$ cat config.mk
export PLATFORM = ihp-sg13g2
export DESIGN_NAME = multi_tc
export DESIGN_NICKNAME = d
export VERILOG_FILES = /design/src/rtl/multi_tc_pkg.sv /design/src/rtl/multi_tc_ch.sv /design/src/rtl/multi_tc.sv
export SDC_FILE = /design/constraint.sdc
export NUM_CORES = 1
export LEC_CHECK = 0
export BUFFER_PORTS_ARGS = -buffer_cell sg13g2_buf_4
export CORE_MARGIN = 20
export CORE_UTILIZATION = 51
export CTS_CLUSTER_DIAMETER = 50
export DETAILED_ROUTE_END_ITERATION = 8
export HOLD_SLACK_MARGIN = 0.02
export PLACE_DENSITY = 0.71
export SLEW_MARGIN = 25
export SYNTH_ARGS = -nofsm -noshare
export SYNTH_HDL_FRONTEND = slang
export SYNTH_HIERARCHICAL = 1
export SYNTH_SLANG_ARGS = --single-unit
$ cat constraint.sdc
create_clock -name clk -period 1.7 [get_ports clk]
set_input_delay 0.085 -clock clk [delete_from_list [all_inputs] [get_ports clk]]
set_output_delay 0.085 -clock clk [all_outputs]
set_load 0.01 [all_outputs]
$ cat src/rtl/multi_tc_pkg.sv
// Shared definitions for the multi_tc timer/counter: register offsets, MODE codes, CTRL fields, FSM states.
// Optional build macro MULTI_TC_PRESCALE_EN adds CTRL[15:8] prescale (PS) per channel.
package multi_tc_pkg;

  localparam logic [1:0] OFF_CTRL   = 2'd0;
  localparam logic [1:0] OFF_PRESET = 2'd1;
  localparam logic [1:0] OFF_COUNT  = 2'd2;
  localparam logic [1:0] OFF_STATUS = 2'd3;

  localparam logic [1:0] MODE_ONESHOT = 2'b00;
  localparam logic [1:0] MODE_AUTO    = 2'b01;

  localparam int CTRL_EN_BIT   = 0;
  localparam int CTRL_MODE_LSB = 1;
  localparam int CTRL_MODE_MSB = 2;
  localparam int CTRL_IM_BIT   = 3;
  localparam int CTRL_PS_LSB   = 8;
  localparam int CTRL_PS_MSB   = 15;
  localparam int PS_W          = 8;

  typedef enum logic [1:0] {
    ST_IDLE = 2'd0,
    ST_LOAD = 2'd1,
    ST_CNT  = 2'd2
  } state_e;

  // Only 01 reloads; 00 and both 1x encodings behave as one-shot.
  function automatic logic is_auto(input logic [1:0] mode);
    return (mode == MODE_AUTO);
  endfunction

endpackage

$ cat src/rtl/multi_tc_ch.sv
// One timer/counter channel: CTRL/PRESET/COUNT/STATUS registers, IDLE/LOAD/CNT FSM, optional prescaler.
// Build macro MULTI_TC_PRESCALE_EN enables the CTRL[15:8] prescale field.
module multi_tc_ch
  import multi_tc_pkg::*;
#(
  parameter int CNT_W = 32
) (
  input  logic        i_clk,
  input  logic        i_rst_n,
  input  logic        i_we,
  input  logic [1:0]  i_off,
  input  logic [31:0] i_din,
  output logic [31:0] o_rdata,
  output logic        o_irq
);

  state_e             r_state;
  state_e             w_state_nxt;
  logic               r_en;
  logic               r_im;
  logic [1:0]         r_mode;
  logic [CNT_W-1:0]   r_preset;
  logic [CNT_W-1:0]   r_count;
  logic [CNT_W-1:0]   w_count_nxt;
  logic               r_pend;
  logic               w_expire;
  logic               w_tick;
  logic               w_ctrl_we;
  logic               w_preset_we;
  logic               w_status_we;
  logic [31:0]        w_ctrl_rd;
  logic               w_unused;

  assign w_ctrl_we   = i_we && (i_off == OFF_CTRL);
  assign w_preset_we = i_we && (i_off == OFF_PRESET);
  assign w_status_we = i_we && (i_off == OFF_STATUS);
  assign w_unused    = ^i_din;

`ifdef MULTI_TC_PRESCALE_EN
  logic [PS_W-1:0] r_ps;
  logic [PS_W-1:0] r_ps_cnt;

  assign w_tick    = (r_ps_cnt == r_ps);
  assign w_ctrl_rd = {16'h0000, r_ps, 4'h0, r_im, r_mode, r_en};

  // Prescale counter runs only while actively counting and wraps after each tick.
  always_ff @(posedge i_clk or negedge i_rst_n) begin
    if (!i_rst_n) begin
      r_ps_cnt <= {PS_W{1'b0}};
    end else if ((r_state != ST_CNT) || !r_en || w_tick) begin
      r_ps_cnt <= {PS_W{1'b0}};
    end else begin
      r_ps_cnt <= r_ps_cnt + 8'd1;
    end
  end
`else
  assign w_tick    = 1'b1;
  assign w_ctrl_rd = {28'h0000000, r_im, r_mode, r_en};
`endif

  // FSM state register.
  always_ff @(posedge i_clk or negedge i_rst_n) begin
    if (!i_rst_n) begin
      r_state <= ST_IDLE;
    end else begin
      r_state <= w_state_nxt;
    end
  end

  // Next state and count; auto-reload re-arms through IDLE so each period equals the P+2 start latency.
  always_comb begin
    w_state_nxt = r_state;
    w_count_nxt = r_count;
    w_expire    = 1'b0;
    case (r_state)
      ST_IDLE: begin
        if (r_en) w_state_nxt = ST_LOAD;
        else      w_state_nxt = ST_IDLE;
      end
      ST_LOAD: begin
        w_count_nxt = r_preset;
        w_state_nxt = ST_CNT;
      end
      ST_CNT: begin
        if (!r_en) begin
          w_state_nxt = ST_IDLE;
        end else if (!w_tick) begin
          w_state_nxt = ST_CNT;
        end else if (r_count > CNT_W'(1)) begin
          w_count_nxt = r_count - CNT_W'(1);
        end else begin
          w_count_nxt = {CNT_W{1'b0}};
          w_expire    = 1'b1;
          w_state_nxt = ST_IDLE;
        end
      end
      default: w_state_nxt = ST_IDLE;
    endcase
  end

  // Datapath registers; CPU CTRL write beats the one-shot EN clear, expiry beats the W1C clear.
  always_ff @(posedge i_clk or negedge i_rst_n) begin
    if (!i_rst_n) begin
      r_en     <= 1'b0;
      r_mode   <= 2'b00;
      r_im     <= 1'b0;
      r_preset <= {CNT_W{1'b0}};
      r_count  <= {CNT_W{1'b0}};
      r_pend   <= 1'b0;
`ifdef MULTI_TC_PRESCALE_EN
      r_ps     <= {PS_W{1'b0}};
`endif
    end else begin
      r_count <= w_count_nxt;
      if (w_ctrl_we) begin
        r_en   <= i_din[CTRL_EN_BIT];
        r_mode <= i_din[CTRL_MODE_MSB:CTRL_MODE_LSB];
        r_im   <= i_din[CTRL_IM_BIT];
`ifdef MULTI_TC_PRESCALE_EN
        r_ps   <= i_din[CTRL_PS_MSB:CTRL_PS_LSB];
`endif
      end else if (w_expire && !is_auto(r_mode)) begin
        r_en <= 1'b0;
      end
      if (w_preset_we) begin
        r_preset <= i_din[CNT_W-1:0];
      end
      if (w_expire) begin
        r_pend <= 1'b1;
      end else if (w_status_we && i_din[0]) begin
        r_pend <= 1'b0;
      end
    end
  end

  // Register read select within the channel.
  always_comb begin
    o_rdata = 32'h00000000;
    case (i_off)
      OFF_CTRL:   o_rdata = w_ctrl_rd;
      OFF_PRESET: o_rdata = 32'(r_preset);
      OFF_COUNT:  o_rdata = 32'(r_count);
      OFF_STATUS: o_rdata = {31'h00000000, r_pend};
      default:    o_rdata = 32'h00000000;
    endcase
  end

  assign o_irq = r_pend & r_im;

endmodule

$ cat src/rtl/multi_tc.sv
// N-channel memory-mapped timer/counter: word decode, channel read mux and IRQ OR-reduction.
// Build macro MULTI_TC_PRESCALE_EN enables per-channel prescale in CTRL[15:8].
module multi_tc
  import multi_tc_pkg::*;
#(
  parameter int NUM_CH = 2,
  parameter int CNT_W  = 32,
  parameter int ADDR_W = 5
) (
  input  logic              clk,
  input  logic              reset,
  input  logic [ADDR_W-1:0] addr,
  input  logic [31:0]       din,
  input  logic              we,
  output logic [31:0]       dout,
  output logic [NUM_CH-1:0] irq_vec,
  output logic              irq
);

  logic [ADDR_W-1:0] w_ch_idx;
  logic [1:0]        w_off;
  logic [31:0]       w_ch_rd [NUM_CH];

  assign w_ch_idx = addr >> 2;
  assign w_off    = addr[1:0];

  for (genvar g = 0; g < NUM_CH; g++) begin : g_ch
    multi_tc_ch #(
      .CNT_W (CNT_W)
    ) u_ch (
      .i_clk   (clk),
      .i_rst_n (reset),
      .i_we    (we && (w_ch_idx == ADDR_W'(g))),
      .i_off   (w_off),
      .i_din   (din),
      .o_rdata (w_ch_rd[g]),
      .o_irq   (irq_vec[g])
    );
  end

  // Channel read mux; addresses beyond the last channel match nothing and read zero.
  always_comb begin
    dout = 32'h00000000;
    for (int i = 0; i < NUM_CH; i++) begin
      dout = dout | ((w_ch_idx == ADDR_W'(i)) ? w_ch_rd[i] : 32'h00000000);
    end
  end

  assign irq = |irq_vec;

endmodule

==> results of run 1 <==
## state kept, by name, indices dropped and copies added (netlist names)
register / cells
g_ch.u_ch/r_pend: 2
g_ch.u_ch/r_mode: 4
g_ch.u_ch/r_count: 64
g_ch.u_ch/r_state: 4
g_ch.u_ch/r_im: 2
g_ch.u_ch/r_preset: 64
g_ch.u_ch/r_en: 2
## per-stage QoR
stage,instance area [sq um],util
finish,18700,0.653
CTS,18700,0.653
floorplan,15200,-
global placement,16600,0.579
global route,18700,0.653
detailed placement,16600,0.579
## power by group through the flow
stage | clock [mW] | combinational (mW) | sequential, mW
after detailed placement | 0 | 2.79 | 6.56
after global routing | 4.23 | 3.18 | 6.63
after floorplan | 0 | 2.01 | 6.34
after CTS | 4.05 | 2.86 | 6.53
final | 4.04 | 2.90 | 6.55
after global placement | 0 | 2.76 | 6.54
## placed cells by master, fill, tap and decap left out, types with 34 or more instances in the layout
| master | count |
|---|---|
| mux2_1 | 72 |
| inv_1 | 98 |
| dfrbpq_1 | 142 |
| a22oi_1 | 116 |
| buf_8 | 34 |
| buf_1 | 114 |
| nor3_1 | 56 |
| nand2_1 | 82 |
| nand2b_1 | 46 |
| nand3_1 | 38 |
| buf_4 | 77 |
| o21ai_1 | 58 |
## area by class of cell
cell class / instances / area share
inverters: 84 / 0.0244
clock inverters: 14 / 0.00407
repair buffers: 244 / 0.143
multi-input cells: 646 / 0.377
clock buffers: 49 / 0.0803
flip-flops and latches: 142 / 0.371
## per-layer routing
layer,part of all wire,vias to the layer above,GRT usage
Metal1,-,3922,-
Metal2,0.51,3671,0.256
Metal3,0.45,238,0.168
Metal4,0.040,0,0.00178
Metal5,0,-,0
## worst max-delay path: cells and delay by family, from the launching register on
kind	cells	cell delay, ns
buffers and inverters	2	0.37
and+or+nand+nor	4	0.72
DFF	1	0.20
AOI/OAI and AO/OA	2	0.16
## worst max-delay path by stage
stage / endpoint / slack, ns / cells after the start
final: g_ch[0].u_ch/r_count[23] / 0.11 / 8
after global routing: g_ch[0].u_ch/r_count[22] / 0.006 / 8
after CTS: g_ch[0].u_ch/r_count[23] / 0.15 / 8
after detailed placement: g_ch[0].u_ch/r_count[23] / 0.17 / 8
after global placement: g_ch[1].u_ch/r_count[8] / 0.20 / 8
after floorplan: g_ch[0].u_ch/r_count[22] / 0.44 / 7
## kinds of logic after synthesis
kind of cell / after synthesis
and+or+nand+nor: 338
AOI/OAI and AO/OA: 234
buffers and inverters: 149
DFF: 142
muxes: 74
## what timing repair did
item	4_1_cts	5_1_grt
setup buffers	0	2
endpoints found under the hold margin	76	0
endpoints found under the setup margin	0	3
hold buffers	33	0
==> metrics.md, run 1 <==
| Metric | Value |
|---|---|
| Post-Syn Nets | `approximately 980` |
| Drt total wl | `35.6 mm` |
| Count of H-tree levels built during CTS | `5` |
| Worst-path maximum fanout | `8` |
| Number of nets still failing antenna checks after routing | `0` |
| Most instantiated cells after synthesis | `dfrbpq_1 (142), a22oi_1 (116), inv_1 (84)` |
| Most frequent cell after synthesis | `dfrbpq_1` |
| Routed vias | `7831` |
| Tcrit/Tclk final | `0.933` |
| Cell area after synthesis | `0.0152 sq mm` |
| Portion of total power attributed to the clock network | `0.300` |
| Post-synth top flop | `dfrbpq_1` |
| Classification of the worst-slack hold path | `in2reg` |
| Share of the synthesized area in compound gates (AO/OA/AOI/OAI) | `0.164` |
| Outcome | `finished with violations` |
| TritonCTS buffer count | `49` |
| Maximum clock frequency | `approximately 630 MHz` |
| Metal4 wire length | `1.43 mm` |
| Setup Crit Path Kind | `reg2reg` |
| Worst-case hold slack | `0.0924 ns` |
| Wire length of the first global-routing pass | `54.2 mm` |
| RePlAce Congestion | `0.570` |
| Post-route setup TNS | `0 ns` |
| Filler-free cell count of the finished design | `around 1200` |
| Worst Max-Slew Pin Slew | `0.435 ns` |
| Post-cts sizing count | `0` |
| Vias/cell | `6.64` |
| # port buffers | `74` |
| Internal power component | `9.95 mW` |
| Startpoint kind of the worst setup timing path | `flop` |
| Initial antenna violation count | `0` |
| Antenna diode instance count | `0` |
| Number of maximum-capacitance constraint violations | `0` |
| Cell type with the largest total area after synthesis | `dfrbpq_1` |
| Critical register-to-register path endpoint | `g_ch[0].u_ch/r_count[23]` |
| Clk_skew | `0.00709 ns` |
| Maximum number of pins on one net before global-route repair | `17` |
| Average wire per cell in the routed design | `30.2 um` |
| Setup Slack @ Placement | `about 0.17 ns` |
| Number of cells in the design after placement | `1081` |
| Flop and latch count out of synthesis | `142` |
| Capture endpoint of the worst hold path | `g_ch[0].u_ch/r_pend` |
| Clock insertion delay at the later pin of the skew report | `0.37 ns` |
| Number of buffers on the longest clock path | `3` |
| Number of instances in the synthesized netlist | `937` |
| Count of pins on the block boundary | `75` |
| Final critical delay including setup and external delays | `1.59 ns` |
| Final number of hold-violating endpoints | `0` |
| P_sw | `3.54 mW` |
| Initial detailed-routing violation count | `646` |
| Multiplexer area fraction after synthesis | `0.0912` |
| Global routing usage summed across all routing layers | `0.104` |
| Net switching fraction of the power | `0.262` |
| Via count of the first global-routing pass | `8030` |
| Max Slew Vio Count | `0` |
| Clock root cell | `buf_8` |
| Clock slew seen by the registers of the worst setup and hold paths | `0.02 ns` |
| Area growth from synthesis to final layout | `23.4%` |
| Worst setup path startpoint | `g_ch[0].u_ch/r_count[21]` |
| Crit. End Element | `flop` |
| Routed wire length on Metal3 | `16.1 mm` |
| Die area | `0.0451 sq mm` |
| Total gr overflow | `0` |
| Max_slew headroom | `0.827` |
| Number of fillers in the final layout | `1434` |
| Largest family of logic cells by synthesized area | `simple AND/OR/NAND/NOR gates` |
| Tap Cells | `0` |
| Sequential standard cell area | `0.00696 sq mm` |
| Seq/Total Area, Yosys | `0.459` |
| Top-area cell type share of the netlist area | `0.459` |
| Height of the die | `between 200 and 250 um` |
| Hold path depth | `6` |
| Core region area | `approximately 0.029 sq mm` |
| Average cell area after synthesis | `16.2 sq um` |
| Final setup margin | `0.114 ns` |
| FF-to-FF Start | `g_ch[0].u_ch/r_count[21]` |
| XOR/XNOR share of the synthesized area | `0` |
| Violations in the final reports | `max-fanout violations` |
| Horizontal extent of the die | `roughly 210 um` |
| Required time of the critical path | `around 2 ns` |
| Max-fanout violation count | `1` |
| PwrDens | `720 mW/mm^2` |
| Initial standard-cell utilization of the core | `0.529` |
| Critical path's largest stage delay | `0.25 ns` |
| Power Total | `13.5 mW` |
| Multi-input gate area | `approximately 0.0071 sq mm` |
| Fraction of layout instances using a drive strength above 1 | `0.163` |
| RSZ-0062 raised after global routing | `no` |
| Drt pass-1 iters | `5` |
| CP max-delay cell | `nand4_1` |
| # clock sinks | `approximately 140` |
| Part of the total power dissipated in sequential elements | `0.485` |
| Count of distinct cell types in the synthesized netlist | `29` |
| Cells taking the most area after synthesis | `dfrbpq_1 (46%), mux2_1 (8.6%), a22oi_1 (8.3%)` |
| Minimum setup slack among reg-to-reg paths | `0.11 ns` |
| Logic depth of the worst register-to-register path | `8` |
| Number of rows in the core area | `44` |
| Yosys warns | `5` |
| Count of nets after finishing | `1207` |
| Final count of negative-setup-slack endpoints | `0` |
| Synthesized-area fraction occupied by and/or/nand/nor cells | `0.209` |
| Length of routed wiring on Metal2 | `18.1 mm` |
| Drt drc | `0` |
| Crit-path cells | `nor3_1 -> nand4_1 -> nor3_2 -> buf_1 -> buf_1 -> nor3_1 -> o21ai_1 -> o21ai_1` |
| Logic gate share of total power | `0.215` |
| Arrival time of the worst setup path | `around 1.8 ns` |
| Static leakage | `753 nW` |
| Detailed placement HPWL | `27.0 mm` |
| Largest voltage drop on the vdd net | `between 20 and 30 mV` |
| TritonCTS clock tree | `built` |
| Start point of the worst min-delay path | `we` |
Power figures use the tool's default switching activity.
==> run 2, diff against run 1 <==
--- a/config.mk
+++ b/config.mk
@@ -5,13 +5,15 @@
 export SDC_FILE = /design/constraint.sdc
 export NUM_CORES = 1
 export LEC_CHECK = 0
+export ABC_AREA = 1
 export BUFFER_PORTS_ARGS = -buffer_cell sg13g2_buf_4
 export CORE_MARGIN = 20
 export CORE_UTILIZATION = 51
 export CTS_CLUSTER_DIAMETER = 50
 export DETAILED_ROUTE_END_ITERATION = 8
 export HOLD_SLACK_MARGIN = 0.02
-export PLACE_DENSITY = 0.71
+export PLACE_DENSITY = 0.76
+export SKIP_LAST_GASP = 1
 export SLEW_MARGIN = 25
 export SYNTH_ARGS = -nofsm -noshare
 export SYNTH_HDL_FRONTEND = slang
==> run 2 against run 1 <==
The flow still finishes with violations (max-fanout violations). Critical path depth increased by 1. Fmax increased by 1.2%. Synthesized cell count increased by 12%. Largest cell class unchanged. Largest power group unchanged.
==> metrics.md, run 2 <==
| Metric | Value |
|---|---|
| Clk_skew | `between 0.007 and 0.008 ns` |
| Detailed placement HPWL | `approximately 26 mm` |
| Critical path's largest stage delay | `0.25 ns` |
| Static leakage | `806 nW` |
| Count of H-tree levels built during CTS | `5` |
| Count of pins on the block boundary | `75` |
| Initial antenna violation count | `0` |
| PwrDens | `714 mW/mm^2` |
| Total gr overflow | `0` |
| # clock sinks | `between 100 and 150` |
| Commonest non-fill, non-tap cell in the layout | `nand2_1` |
| Clock root cell | `buf_8` |
| Number of buffers on the longest clock path | `3` |
| Final setup margin | `around 0.13 ns` |
| Initial detailed-routing violation count | `about 630` |
| Clock insertion delay at the later pin of the skew report | `0.37 ns` |
| Startpoint kind of the worst setup timing path | `flop` |
| Horizontal extent of the die | `214 um` |
| Count of nets after finishing | `1329` |
| Average wire per cell in the routed design | `27.5 um` |
| Maximum number of pins on one net before global-route repair | `17` |
| Critical path destination | `g_ch[0].u_ch/r_count[8]` |
| Crit-path cells | `inv_1 -> nand4_1 -> nor3_1 -> and3_1 -> a21oi_2 -> buf_4 -> buf_1 -> o21ai_1 -> a22oi_1` |
| Drt total wl | `35.8 mm` |
| Minimum setup slack among reg-to-reg paths | `0.13 ns` |
| Top-area cell type share of the netlist area | `0.451` |
| Post-synth top flop | `dfrbpq_1` |
| Core region area | `a little under 0.03 sq mm` |
| Logic depth of the worst register-to-register path | `9` |
| Most instantiated cells after synthesis | `nand2_1 (182), o21ai_1 (162), dfrbpq_1 (142)` |
| Initial standard-cell utilization of the core | `0.523` |
| Global routing usage summed across all routing layers | `0.105` |
| Height of the die | `214 um` |
| Vias/cell | `approximately 6.5` |
| Critical register-to-register path endpoint | `g_ch[0].u_ch/r_count[8]` |
| Cell type with the largest total area after synthesis | `dfrbpq_1` |
| Finished Core Util | `0.642` |
| Wire length of the first global-routing pass | `55.0 mm` |
| Top Registers | `g_ch.u_ch/r_count: 64 flops, g_ch.u_ch/r_preset: 64 flops` |
| Metal4 wire length | `2.02 mm` |
| Count of distinct cell types in the synthesized netlist | `34` |
| Worst-path maximum fanout | `7` |
| Largest voltage drop on the vdd net | `11.3 mV` |
| Average cell area after synthesis | `14.6 sq um` |
| Max Slew Vio Count | `0` |
| Number of instances in the synthesized netlist | `1054` |
| Tcrit/Tclk final | `0.922` |
| Classification of the worst-slack hold path | `in2reg` |
| CP max-delay cell | `nor3_1` |
| # port buffers | `74` |
| Drt pass-1 iters | `5` |
| Seq/Total Area, Yosys | `0.451` |
| Area growth from synthesis to final layout | `22.8%` |
| Number of nets still failing antenna checks after routing | `0` |
| Flop and latch count out of synthesis | `142` |
| TritonCTS buffer count | `49` |
| Max_slew headroom | `0.854` |
| Via count of the first global-routing pass | `between 8000 and 9000` |
| Routed wire length on Metal3 | `15.5 mm` |
| Number of rows in the core area | `45` |
| Number of maximum-capacitance constraint violations | `0` |
| Crit. End Element | `flop` |
| Worst setup path startpoint | `g_ch[0].u_ch/r_count[16]` |
| Arrival time of the worst setup path | `1.80 ns` |
| Final count of negative-setup-slack endpoints | `0` |
| Length of routed wiring on Metal2 | `between 15 and 20 mm` |
| Post-route setup TNS | `0 ns` |
| Maximum clock frequency | `638 MHz` |
| Die area | `0.0457 sq mm` |
| Yosys warns | `5` |
| RePlAce Congestion | `0.509` |
| Cell area after synthesis | `roughly 0.015 sq mm` |
| Antenna diode instance count | `0` |
| Drt drc | `0` |
| Post-Syn Nets | `1094` |
| Final number of hold-violating endpoints | `0` |
| Routed vias | `8392` |
| Setup Crit Path Kind | `reg2reg` |
| Max-fanout violation count | `1` |
| FF-to-FF Start | `g_ch[0].u_ch/r_count[16]` |
| Tap Cells | `0` |
| Final critical delay including setup and external delays | `between 1.5 and 2 ns` |
| Cells taking the most area after synthesis | `dfrbpq_1 (45%), o21ai_1 (9.5%), nand2_1 (8.6%)` |
| Clock slew seen by the registers of the worst setup and hold paths | `0.03 ns` |
| Violations in the final reports | `max-fanout violations` |
| Fraction of layout instances using a drive strength above 1 | `0.135` |
| Required time of the critical path | `1.93 ns` |
| Highest-count cells in the layout ignoring fill and taps | `nand2_1 (182), o21ai_1 (162), dfrbpq_1 (142), inv_1 (125), buf_1 (117)` |
| Outcome | `finished with violations` |
| Most frequent cell after synthesis | `nand2_1` |
| RSZ-0062 raised after global routing | `no` |
| TritonCTS clock tree | `built` |
| Worst Max-Slew Pin Slew | `about 0.37 ns` |
| Setup Slack @ Placement | `between 0.1 and 0.15 ns` |
## run 2: cell types whose count changed in the layout (fill, tap and decap cells not counted), sizes merged, moves of 48 or more
cell,change
a22oi,-64
nand2,+112
nand3,+54
nor2,+59
nor3,-48
o21ai,+104
## run 2: worst min-delay path by stage
stage | start | to | slack (ns) | cells past startpoint
2_1_floorplan | reset | g_ch[0].u_ch/r_count[0] | 0.18 | 0
3_3_place_gp | g_ch[1].u_ch/r_state[1] | g_ch[1].u_ch/r_state[0] | 0.25 | 1
3_5_place_dp | g_ch[0].u_ch/r_state[1] | g_ch[0].u_ch/r_state[0] | 0.25 | 1
4_1_cts | addr[1] | g_ch[0].u_ch/r_pend | 0.09 | 4
5_1_grt | addr[1] | g_ch[0].u_ch/r_pend | 0.10 | 4
6_report | addr[1] | g_ch[0].u_ch/r_pend | 0.10 | 4
## run 2: cell type report
| type | instances | area [sq um] |
|---|---|---|
| fill | 1440 | 10500 |
| inverter | 114 | 630 |
| multi-input combinational | 742 | 7090 |
| sequential | 142 | 6960 |
| clock inverter | 14 | 76.2 |
| clock buffer | 49 | 1500 |
| timing repair buffer | 240 | 2670 |
## run 2: cell families after synthesis
group | after synthesis | synth area share
compound gates | 262 | 0.163
xor+xnor | 8 | 0.00753
buf+inv | 170 | 0.0890
flops | 142 | 0.451
mux | 56 | 0.0659
simple gates | 416 | 0.224
## run 2: stage by stage
stage	power (mW)	instances	cell area [sq um]	hold slack [ns]
2_1_floorplan	8.43	1054	15400	0.182
3_3_place_gp	9.21	1200	16700	0.245
5_1_grt	14.1	1301	18900	0.102
4_1_cts	13.4	1298	18900	0.0862
3_5_place_dp	9.29	1200	16700	0.250
6_report	13.5	1301	18900	0.102
## run 2: power by group
| part | switching, mW | total [mW] | internal, mW |
|---|---|---|---|
| Sequential | 0.552 | 6.56 | 6.01 |
| Clock | 1.23 | 4.04 | 2.81 |
| Combinational | 1.80 | 2.90 | 1.10 |
| Total | 3.58 | 13.5 | 9.93 |
## run 2: timing repair
| action | 4_1_cts | 5_1_grt |
|---|---|---|
| setup endpoints to repair | 0 | 14 |
| setup buffers | 0 | 3 |
| hold buffers | 35 | 0 |
| gates resized for setup | 0 | 2 |
| endpoints found under the hold margin | 74 | 0 |
## run 2: routing by layer
layer / part of all wire / track usage
Metal5: 0.0027 / 0
Metal3: 0.43 / 0.167
Metal4: 0.056 / 0.00391
Metal2: 0.51 / 0.261
## run 2: critical path, delay by kind of cell (launching register included)
family                 cells  cell delay (ns)
DFF                        1             0.17
AOI/OAI and AO/OA          3             0.29
buffers and inverters      3             0.36
and+or+nand+nor            3             0.62
==> run 3, diff against run 2 <==
--- a/config.mk
+++ b/config.mk
@@ -12,10 +12,9 @@
 export CTS_CLUSTER_DIAMETER = 50
 export DETAILED_ROUTE_END_ITERATION = 8
 export HOLD_SLACK_MARGIN = 0.02
-export PLACE_DENSITY = 0.76
+export PLACE_DENSITY = 0.77
 export SKIP_LAST_GASP = 1
 export SLEW_MARGIN = 25
 export SYNTH_ARGS = -nofsm -noshare
 export SYNTH_HDL_FRONTEND = slang
-export SYNTH_HIERARCHICAL = 1
 export SYNTH_SLANG_ARGS = --single-unit
==> run 3 against run 2 <==
The run still ends with max-fanout violations unresolved. Total power is 1.0% lower. Cell area is 3.6% lower. Via count is 0.60% lower. Synthesized area is 5.5% lower. Non-clock buffer count stayed put. Critical path type unchanged. Highest routed layer unchanged.
==> metrics.md, run 3 <==
| Metric | Value |
|---|---|
| Outcome | `finished with violations` |
| Violations in the final reports | `max-fanout violations` |
| Most instantiated cells after synthesis | `o21ai_1 (186), nand2_1 (172), dfrbpq_1 (142)` |
| Post-synth top flop | `dfrbpq_1` |
| Height of the die | `209 um` |
| Clk_skew | `0.00588 ns` |
| Most frequent cell after synthesis | `o21ai_1` |
| TritonCTS buffer count | `49` |
| Average cell area after synthesis | `around 14 sq um` |
| Commonest non-fill, non-tap cell in the layout | `o21ai_1` |
| PwrDens | `~730 mW/mm^2` |
| Number of nets still failing antenna checks after routing | `0` |
| Routed vias | `8342` |
| Largest voltage drop on the vdd net | `about 15 mV` |
| Clock root cell | `buf_8` |
| Initial antenna violation count | `0` |
| Static leakage | `approximately 750 nW` |
| Initial detailed-routing violation count | `647` |
| Logic depth of the worst register-to-register path | `10` |
| Max-fanout violation count | `1` |
| Final number of hold-violating endpoints | `0` |
| Instance area at placement | `0.0161 sq mm` |
| # clock sinks | `about 140` |
| Cell area after synthesis | `0.0146 sq mm` |
| Drt total wl | `~36 mm` |
| Count of pins on the block boundary | `75` |
| Wire length of the first global-routing pass | `54.7 mm` |
| Top Registers | `g_ch.u_ch.r_count: 64 flops, g_ch.u_ch.r_preset: 64 flops` |
| Detailed placement HPWL | `27.5 mm` |
| # port buffers | `74` |
| Cells taking the most area after synthesis | `dfrbpq_1 (48%), o21ai_1 (12%), nand2_1 (8.6%)` |
| Maximum clock frequency | `634 MHz` |
| Highest-count cells in the layout ignoring fill and taps | `o21ai_1 (186), nand2_1 (172), dfrbpq_1 (142), inv_1 (130), buf_1 (118)` |
| Horizontal extent of the die | `209 um` |
| Tcrit/Tclk final | `0.928` |
| Drt pass-1 iters | `5` |
| Maximum number of pins on one net before global-route repair | `17` |
| Classification of the worst-slack hold path | `in2reg` |
| Clock slew seen by the registers of the worst setup and hold paths | `around 0.030 ns` |
| Total gr overflow | `0` |
| Setup Crit Path Kind | `reg2reg` |
| Startpoint kind of the worst setup timing path | `flop` |
| Hold path depth | `6` |
| Max_slew headroom | `0.810` |
| Post-route setup TNS | `0 ns` |
| Final count of negative-setup-slack endpoints | `0` |
| Worst Max-Slew Pin Slew | `0.475 ns` |
| Yosys warns | `1` |
| Area growth from synthesis to final layout | `25.2%` |
| Initial standard-cell utilization of the core | `0.520` |
| Flop and latch count out of synthesis | `142` |
| Post-route cell area | `~0.018 sq mm` |
| Number of fillers in the final layout | `1381` |
| Final critical delay including setup and external delays | `1.58 ns` |
| Post-Syn Nets | `1083` |
| Tap Cells | `0` |
| Arrival time of the worst setup path | `about 1.8 ns` |
| Count of distinct cell types in the synthesized netlist | `32` |
| RSZ-0062 raised after global routing | `no` |
| TritonCTS clock tree | `built` |
| Number of rows in the core area | `44` |
| Via count of the first global-routing pass | `8082` |
| Number of maximum-capacitance constraint violations | `0` |
| Seq/Total Area, Yosys | `0.477` |
| Core region area | `0.0280 sq mm` |
| Crit. End Element | `flop` |
| Die area | `roughly 0.044 sq mm` |
| Required time of the critical path | `approximately 1.9 ns` |
| Count of H-tree levels built during CTS | `5` |
| Number of instances in the synthesized netlist | `1043` |
| Cell type with the largest total area after synthesis | `dfrbpq_1` |
| Vias/cell | `6.52` |
| Max Slew Vio Count | `0` |
| Number of buffers on the longest clock path | `3` |
| Global routing usage summed across all routing layers | `0.108` |
| Antenna diode instance count | `0` |
| Clock insertion delay at the later pin of the skew report | `0.37 ns` |
| Top-area cell type share of the netlist area | `0.477` |
| RePlAce Congestion | `between 0.5 and 0.6` |
| Fraction of layout instances using a drive strength above 1 | `0.124` |
| Drt drc | `0` |
| Worst-path maximum fanout | `7` |
| Average wire per cell in the routed design | `28.1 um` |
| Count of nets after finishing | `1307` |
-- run 3: stage by stage --
| step | power (mW) | worst slack (ns) | util | instances | hold WS (ns) |
|---|---|---|---|---|---|
| floorplan | 8.27 | 0.425 | - | 1043 | 0.182 |
| global placement | 9.10 | 0.207 | 0.575 | 1181 | 0.244 |
| detailed placement | 9.19 | 0.149 | 0.575 | 1181 | 0.250 |
| CTS | 13.3 | 0.139 | 0.651 | 1278 | 0.119 |
| global route | 13.9 | 0.00995 | 0.651 | 1279 | 0.149 |
| finish | 13.4 | 0.122 | 0.651 | 1279 | 0.148 |
-- run 3: logic make-up after synthesis --
| kind of cell | count (synthesis) | share of synthesized area |
|---|---|---|
| flip-flops | 142 | 0.477 |
| buffers and inverters | 186 | 0.0818 |
| XOR/XNOR | 7 | 0.00697 |
| AO/OA/AOI/OAI | 348 | 0.232 |
| AND/OR/NAND/NOR | 360 | 0.202 |
-- run 3: repair_timing --
action | in CTS | in global routing
resized for setup | 0 | 1
setup endpoints to repair | 0 | 6
hold endpoints to repair | 77 | 0
hold buffers | 34 | 0
setup buffers | 0 | 1
-- run 3: cell type report --
type | instances | area (sq um) | share of cell area
Clock inverter | 14 | 76.2 | 0.00418
Sequential cell | 142 | 6960 | 0.381
Multi-Input combinational cell | 715 | 6420 | 0.352
Clock buffer | 49 | 1500 | 0.0824
Inverter | 119 | 657 | 0.0360
Timing Repair Buffer | 240 | 2630 | 0.144
-- run 3: metal layers --
layer   track usage  wire [um]
Metal4      0.00635       2360
Metal5            0         33
Metal2        0.267      17800
Metal3        0.169      15800
-- run 3: worst paths after layout --
path | start | to | slack (ns)
max in group asynchronous | reset | g_ch[0].u_ch.r_count[22] | 0.83
min in group asynchronous | reset | g_ch[1].u_ch.r_pend | 0.31
worst min register to register | g_ch[0].u_ch.r_state[1] | g_ch[0].u_ch.r_state[0] | 0.26
worst min-delay path | addr[0] | g_ch[0].u_ch.r_mode[0] | 0.15
worst max register to register | g_ch[0].u_ch.r_count[0] | g_ch[0].u_ch.r_count[30] | 0.12
worst max-delay path | g_ch[0].u_ch.r_count[0] | g_ch[0].u_ch.r_count[30] | 0.12
-- run 3: critical path, cell delays in order, from the launching register on --
cell and delay, ns:
dfrbpq_1 0.21, nor2_2 0.11, nand3_1 0.19, nor3_2 0.17, nand3_1 0.10, buf_1 0.18
nor3_2 0.18, nand2_2 0.10, nand2b_1 0.05, nand3_1 0.07, a21oi_1 0.08
-- run 3: where the power goes --
group          switching, mW  internal (mW)  total (mW)
combinational           1.54           1.03        2.57
clock                   1.25           2.81        4.07
sequential             0.735           5.99        6.73
total                   3.53           9.84        13.4
